<file path="src/rtl/generation_sequencer.sv">
// Computes one Game of Life generation on a 16x16 board with dead (non-wrapping) borders.
// It sweeps one row per cycle from a frozen snapshot into a shadow buffer, then commits it.
module generation_sequencer #(
   parameter int GEN_W = 8
) (
   input  logic                  clk,
   input  logic                  reset,
   input  logic                  step,
   input  logic [15:0][15:0]     grid_in,
   output logic [15:0][15:0]     grid_next,
   output logic                  busy,
   output logic                  done,
   output logic [GEN_W-1:0]      gen_count,
   output logic                  stable,
   output logic                  extinct,
   output logic [1:0]            dbg_state
);

   typedef enum logic [1:0] {
      IDLE   = 2'd0,
      LOAD   = 2'd1,
      SWEEP  = 2'd2,
      COMMIT = 2'd3
   } state_t;

   state_t             state_q, state_d;
   logic [15:0][15:0]  snap_q, snap_d;
   logic [15:0][15:0]  shadow_q, shadow_d;
   logic [15:0][15:0]  grid_q, grid_d;
   logic [3:0]         row_q, row_d;
   logic               done_q, done_d;
   logic [GEN_W-1:0]   gen_q, gen_d;
   logic               stable_q, stable_d;
   logic               extinct_q, extinct_d;

   logic [15:0]        row_above, row_cur, row_below, row_new;
   logic [17:0]        a_pad, m_pad, b_pad;
   logic [3:0]         nbr;

   // Rows outside the board read as all-dead; the 18-bit pads do the same for columns.
   always_comb begin
      row_above = (row_q == 4'd0)  ? 16'd0 : snap_q[row_q - 4'd1];
      row_cur   = snap_q[row_q];
      row_below = (row_q == 4'd15) ? 16'd0 : snap_q[row_q + 4'd1];
      a_pad     = {1'b0, row_above, 1'b0};
      m_pad     = {1'b0, row_cur, 1'b0};
      b_pad     = {1'b0, row_below, 1'b0};
      row_new   = '0;
      nbr       = '0;
      for (int c = 0; c < 16; c++) begin
         nbr = {3'd0, a_pad[c]} + {3'd0, a_pad[c+1]} + {3'd0, a_pad[c+2]}
             + {3'd0, m_pad[c]}                      + {3'd0, m_pad[c+2]}
             + {3'd0, b_pad[c]} + {3'd0, b_pad[c+1]} + {3'd0, b_pad[c+2]};
         row_new[c] = (nbr == 4'd3) || (row_cur[c] && (nbr == 4'd2));
      end
   end

   always_comb begin
      state_d   = state_q;
      snap_d    = snap_q;
      shadow_d  = shadow_q;
      grid_d    = grid_q;
      row_d     = row_q;
      done_d    = 1'b0;
      gen_d     = gen_q;
      stable_d  = stable_q;
      extinct_d = extinct_q;
      case (state_q)
         IDLE: begin
            if (step) state_d = LOAD;
         end
         LOAD: begin
            snap_d  = grid_in;
            row_d   = 4'd0;
            state_d = SWEEP;
         end
         SWEEP: begin
            shadow_d[row_q] = row_new;
            if (row_q == 4'd15) state_d = COMMIT;
            else                row_d   = row_q + 4'd1;
         end
         COMMIT: begin
            grid_d    = shadow_q;
            done_d    = 1'b1;
            stable_d  = (shadow_q == snap_q);
            extinct_d = (shadow_q == '0);
            if (gen_q != {GEN_W{1'b1}}) gen_d = gen_q + 1'b1;
            state_d   = IDLE;
         end
         default: state_d = IDLE;
      endcase
   end

   always_ff @(posedge clk) begin
      if (reset) begin
         state_q   <= IDLE;
         snap_q    <= '0;
         shadow_q  <= '0;
         grid_q    <= '0;
         row_q     <= '0;
         done_q    <= 1'b0;
         gen_q     <= '0;
         stable_q  <= 1'b0;
         extinct_q <= 1'b1;
      end else begin
         state_q   <= state_d;
         snap_q    <= snap_d;
         shadow_q  <= shadow_d;
         grid_q    <= grid_d;
         row_q     <= row_d;
         done_q    <= done_d;
         gen_q     <= gen_d;
         stable_q  <= stable_d;
         extinct_q <= extinct_d;
      end
   end

   // done is registered so it coincides with the freshly loaded grid_next.
   assign grid_next = grid_q;
   assign busy      = (state_q != IDLE);
   assign done      = done_q;
   assign gen_count = gen_q;
   assign stable    = stable_q;
   assign extinct   = extinct_q;
   assign dbg_state = state_q;

endmodule

</file>
<file path="config.mk">
export PLATFORM = ihp-sg13g2
export DESIGN_NAME = generation_sequencer
export DESIGN_NICKNAME = d
export VERILOG_FILES = /design/src/rtl/generation_sequencer.sv
export SDC_FILE = /design/constraint.sdc
export NUM_CORES = 2
export LEC_CHECK = 0
export BUFFER_PORTS_ARGS = -buffer_cell sg13g2_buf_1
export CAP_MARGIN = 20
export CORE_MARGIN = 24
export CORE_UTILIZATION = 45
export CTS_CLUSTER_DIAMETER = 80
export CTS_CLUSTER_SIZE = 7
export DETAILED_ROUTE_END_ITERATION = 6
export PLACE_DENSITY_LB_ADDON = 0.05
export SLEW_MARGIN = 15
export SYNTH_ARGS = -nofsm -noshare
export SYNTH_HDL_FRONTEND = slang
export SYNTH_SLANG_ARGS = --single-unit
</file>
<file path="constraint.sdc">
create_clock -name clk -period 3.6 [get_ports clk]
set_input_delay 0.18 -clock clk [delete_from_list [all_inputs] [get_ports clk]]
set_output_delay 0.18 -clock clk [all_outputs]
set_load 0.05 [all_outputs]
</file>
== Yosys cells after proc, flatten, opt, wreduce, memory -nomap -nowiden ==
Index checks and enable logic that the tools add are counted.
Operators by class
  $add $sub $neg: 108
  order comparisons: 4
  equality and inequality tests: 41
  multiplexer cells: 17
  reductions and logical operators: 41
Operators by type and width (number)
  $bwmux 256: 1
  $eq 256x256->1: 1
  $logic_not 256->1: 1
  $add 4x1->4: 60
  $bmux 16 s4: 3
  $eq 4x2->1 const B: 32
  $mux 16: 6
  $demux 16 s4: 1
  $add 3x1->4: 15
  $add 2x1->3: 15
  $add 1x1->2: 15
  $logic_and 1x1->1: 17
  $logic_or 1x1->1: 16
  $lt 4x5->1 const B: 3
  $add 8x1->8 const B: 1
  $ne 8x8->1 const B: 1
  $pmux 2 s4: 1
  $pmux 4 s2: 1
  $ne 2x2->1 const B: 3
  $reduce_and 2->1: 3
  $add 4x1->4 const B: 1
  $eq 2x2->1 const B: 2
  $eq 4x4->1 const B: 1
  $ge 4x1->1 const B: 1
  8 further kinds: 10
Storage, ports and cells
  bits in registers: 785
  bits of input ports: 259
  output and inout port bits: 270
  word-level logic and storage cells: 265

== Longest topological paths before layout ==
  word-level depth: 15
  mapped depth: 23
  gate-level depth less buffers: 12

== Worst setup path before layout ==
Ideal clock, no wire load.
  kind: register -> register
  start: register row_q[0]
  end: register shadow_q[133] in the netlist's numbering
  library setup time: 0.130 ns
  arrival: 2.363 ns
  required time: 3.470 ns
  setup slack: 1.107 ns
  stages on the path, launching flop included: 18
  path buffers: 8
  clock period less this slack: 2.493 ns
  path through: dfrbpq_1 buf_16 buf_16 buf_8 buf_8 buf_8 mux4_1 mux4_1 buf_1 xnor2_1 xnor2_1 mux2_1 or4_1 nor4_1 a21oi_1 buf_4 buf_8 o21ai_1
On the way
  longest elaborated chain between the ends: 15
  elaborated cells on any way between the ends: 29
  classes of those cells: add/sub: 9; order compare: 2; eq/ne: 3; mux: 11; reduce/logical: 4
Ends and longest elaborated chain
  from (decl): RTL line 30  | logic [3:0] row_q, row_d;
  from (signal assigned): RTL line 110  | row_q <= row_d;
  $sub 4x1->4: RTL line 42  | row_above = (row_q == 4'd0) ? 16'd0 : snap_q[row_q - 4'd1];
  $bmux 16 s4: RTL line 42
  $mux 16 (implied by the code): RTL line 42
  $mux 16: RTL line 42
  $add 1x1->2: RTL line 51  | nbr = {3'd0, a_pad[c]} + {3'd0, a_pad[c+1]} + {3'd0, a_pad[c+2]}
  $add 2x1->3: RTL line 51
  $add 3x1->4: RTL line 52  | + {3'd0, m_pad[c]} + {3'd0, m_pad[c+2]}
  $add 4x1->4: RTL line 52
  $add 4x1->4 (3 in a row): RTL line 53  | + {3'd0, b_pad[c]} + {3'd0, b_pad[c+1]} + {3'd0, b_pad[c+2]};
  $eq 4x2->1: RTL line 54  | row_new[c] = (nbr == 4'd3) || (row_cur[c] && (nbr == 4'd2));
  $logic_and 1x1->1: RTL line 54
  $logic_or 1x1->1: RTL line 54
  $bwmux 256 *: RTL line 78  | shadow_d[row_q] = row_new;
  to (signal assigned): RTL line 108  | shadow_q <= shadow_d;
  to (decl): RTL line 28  | logic [15:0][15:0] shadow_q, shadow_d;
Every way passes the cells marked *; elsewhere a longest branch is shown, timed or not. The select of a mux whose other input is x is not followed.
A chain may end at the register's enable or synchronous reset.

== Worst setup path in the final report ==
  start: register row_q[1]
  end: register shadow_q[94] in the netlist's numbering
Same word-level chain as after synthesis.

==> run summary <==
- **status** finished with violations
- **violated checks** max-fanout violations
- **Finished Core Util** 0.541
- **count of distinct cell types in the synthesized netlist** 41
- **synthesized instance count** 6118
- **mapped cell area** 92100 um^2
- **postcts setup bufs** 0
- **H-Tree Depth** 5
- **post-synthesis sequential element count** 785
- **drc violations** 0
- **placer congestion estimate** 0.755
- **Antenna Cells** 0
- **area enclosed by the die boundary** 250000 um^2
- **WL/cell** 46.8 um
- **most prevalent standard cell on the critical path** buf_1
- **wire length of the first global-routing pass** 470000 um
- **cell at the slowest stage of the critical path** buf_1
- **net switching fraction of the power** 0.189
- **Min-Delay Path Class** input port to register
- **Clock Pin Slew Worst Setup and Hold Paths** 0.02 ns
- **crit path DAT** 3.75 ns
- **Detailed Route WL** 353000 um
- **DRT antenna net count** 0
- **starting density of the core** 0.453
- **number of buffer cells added on primary ports** 528
- **Sinks on Clock Net** 785
- **switching component of the power** 4700 uW
- **final count of pins violating max slew** 0
- **Worst Path Class, Setup** register to register
- **number of antenna violations at the first check in global routing** 2
- **Power Dens Cells** 226 nW/um^2
- **Clock Tree Buf Depth** 4
- **Combinational Power Share** 0.081
- **unrepaired setup endpoints after global routing** no
- **critical path peak fanout** 8
- **layout overhead on the synthesized area** 19.6%
- **CORE AREA** 203000 um^2
- **Power Total** 24800 uW
- **overall die width** 500 um
- **final sum of negative setup slack** 0 ns
- **Max IR drop VDD** 11.2 mV
- **sequential element share of the synthesized area** 0.418
- **most instantiated flip-flop cell in the synthesis netlist** dfrbpq_1
- **CP startpoint kind** register
- **Hold Violations, Final** 0
- **detailed placer's ending HPWL** 292000 um
- **number of well taps** 0
- **clock insertion delay at the later pin of the skew report** 0.43 ns
- **number of violations reported at the end of detailed-routing iteration 0** 5285
- **global-route usage over all layers** 0.177
- **worst slew margin relative to its limit** 0.649
- **share of post-route cells with drive strength above 1** 0.0422
- **wire length on Metal2** 140000 um
- **Filler cells** 11500
- **R2R Setup Slk** 0.14 ns
- **slowest stage delay, CP** 0.31 ns
- **CP Capture Type** register
- **count of TritonRoute iterations in the first routing pass** 6
- **final clock period utilization by the worst path** 0.962
- **number of global-route vias before repair** 48900
- **site row count** 119
- **ordered list of cells on the worst path** buf_1, buf_1, buf_1, buf_1, nand3b_1, a21o_1, and4_1, nor4_1, buf_1, or3_1, nand3_1, and2_1, a21o_1, a21oi_1, buf_1, nand2_1, a21oi_1
- **Tmin final** 3.46 ns
- **WL Metal3** 161000 um
- **number of max-fanout violations in the final report** 1
- **Finish-stage setup viols** 0
- **grt ovf** 0
- **clock network fraction of total power** 0.423
- **Flop pwr share** 0.496
- **clock tree from TritonCTS** built
- **internal power** 20100 uW
- **total number of yosys warnings** 1
- **per-instance average area after synthesis** 15.1 um^2
- **Metal4 WL** 41700 um
- **I/O pin count** 529
- **# nets final** 7777
- **CTS Root Cell** buf_16
- **reported max-cap violation count** 0
- **maximum clock skew at final layout** 0.0225 ns
- **post-detailed-route via-to-cell ratio** 6.73
- **pin count of the biggest net entering global routing** 17
- **via total after detailed routing** 50700
- **max frequency** 0.289 GHz
- **total CTS buffers** 165
- **transition at the pin with the smallest max-transition slack** 0.881 ns
- **required time at the endpoint of the critical path** 3.88 ns
- **static power due to leakage** 6.43 uW
- **chip height** 500 um
==> state kept, by name, indices dropped and copies added (netlist names) <==
register   count
snap_q       256
grid_next    256
gen_count      8
extinct        1
row_q          4
dbg_state      2
stable         1
shadow_q     256
done           1
==> stage by stage <==
step	hold WS (ns)	worst slack, ns	instances	cell area [um^2]
2_1_floorplan	0.283	1.11	6902	97800
3_5_place_dp	0.289	0.209	7093	97700
6_report	0.292	0.136	7538	110000
5_1_grt	0.205	0.00874	7538	110000
3_3_place_gp	0.285	0.195	7093	97700
4_1_cts	0.200	0.182	7538	110000
==> synth_stat cells, types with 65 or more instances <==
cell      number  area (um^2)
nand2_1     1364         9900
buf_1        814         5910
dfrbpq_1     785        38500
a21oi_1      718         6510
o21ai_1      361         3270
xor2_1       183         2660
nor2_1       179         1300
nand3b_1     144         1830
nor4_1       136         1480
mux4_1       129         4920
inv_1        113          615
mux2_1       113         2050
xnor2_1      101         1470
nand2b_1      99          898
buf_2         90          816
nand3_1       88          798
a22oi_1       84          911
nand4_1       77          838
buf_4         73         1060
a221oi_1      65          943
==> path summary, 6_finish.rpt <==
check                           depth (start not counted)    startpoint           end
worst max-delay path                                   17      row_q[1]  shadow_q[94]
worst min register to register                          2  grid_next[2]  grid_next[2]
worst min-delay path                                    4  grid_in[104]   snap_q[104]
worst max register to register                         17      row_q[1]  shadow_q[94]
==> logic make-up (layout without fill, tap and decap cells) <==
group | after synthesis | in the layout | synth area share
AND/OR/NAND/NOR | 2345 | 2345 | 0.214
AO/OA/AOI/OAI | 1294 | 1294 | 0.136
buffers and inverters | 1165 | 1801 | 0.111
flip-flops | 785 | 785 | 0.418
XOR/XNOR | 284 | 284 | 0.0448
multiplexers | 244 | 244 | 0.0761
other | 1 | 785 | 0.0000788
==> layout by cell type, fill, tap and decap left out, types with 72 or more instances in the layout <==
cell type | netlist | routed
nand2_1 | 1364 | 1364
buf_1 | 814 | 1135
dfrbpq_1 | 785 | 785
tiehi | 1 | 785
a21oi_1 | 718 | 717
o21ai_1 | 361 | 361
dlygate4sd3_1 | 0 | 258
xor2_1 | 183 | 183
nor2_1 | 179 | 179
buf_16 | 7 | 179
nand3b_1 | 144 | 144
nor4_1 | 136 | 136
mux4_1 | 129 | 129
inv_1 | 113 | 116
mux2_1 | 113 | 113
xnor2_1 | 101 | 101
nand2b_1 | 99 | 99
nand3_1 | 88 | 88
a22oi_1 | 84 | 84
nand4_1 | 77 | 77
buf_2 | 90 | 72
==> layer usage <==
| metal | share of wire | up-vias | GRT usage |
|---|---|---|---|
| Metal5 | 0.029 | - | 0.0128 |
| Metal3 | 0.46 | 3292 | 0.298 |
| Metal2 | 0.40 | 23600 | 0.357 |
| Metal4 | 0.12 | 638 | 0.0454 |
| Metal1 | - | 23200 | - |
==> repair_timing <==
item / in CTS / in global routing
resized for setup: 0 / 3
endpoints found under the setup margin: 0 / 8
hold buffers: 258 / 0
hold endpoints to repair: 259 / 0
==> layout make-up <==
class                           instances  area, um^2  area share
Inverter                              117         651     0.00592
Timing Repair Buffer                 1497       13700       0.125
Clock inverter                          6        41.7    0.000379
Sequential cell                       785       38500       0.349
Tie cell                              785        5700      0.0517
Clock buffer                          181        8170      0.0742
Multi-Input combinational cell       4167       43400       0.394
==> power by group through the flow <==
stage          clock, uW  sequential, uW  combinational (uW)
4_1_cts            10500           12300                1930
5_1_grt            10900           12300                2140
2_1_floorplan          0           12100                1400
6_report           10500           12300                2010
3_5_place_dp           0           12400                1760
3_3_place_gp           0           12400                1750
==> worst max-delay path, delay by kind of cell, from the launching register on <==
family	cells	cell delay, ns
flip-flops	1	0.27
AO/OA/AOI/OAI	4	0.57
AND/OR/NAND/NOR	7	1.06
buffers and inverters	6	1.42
Note: power is estimated with default switching activity, not from simulation.
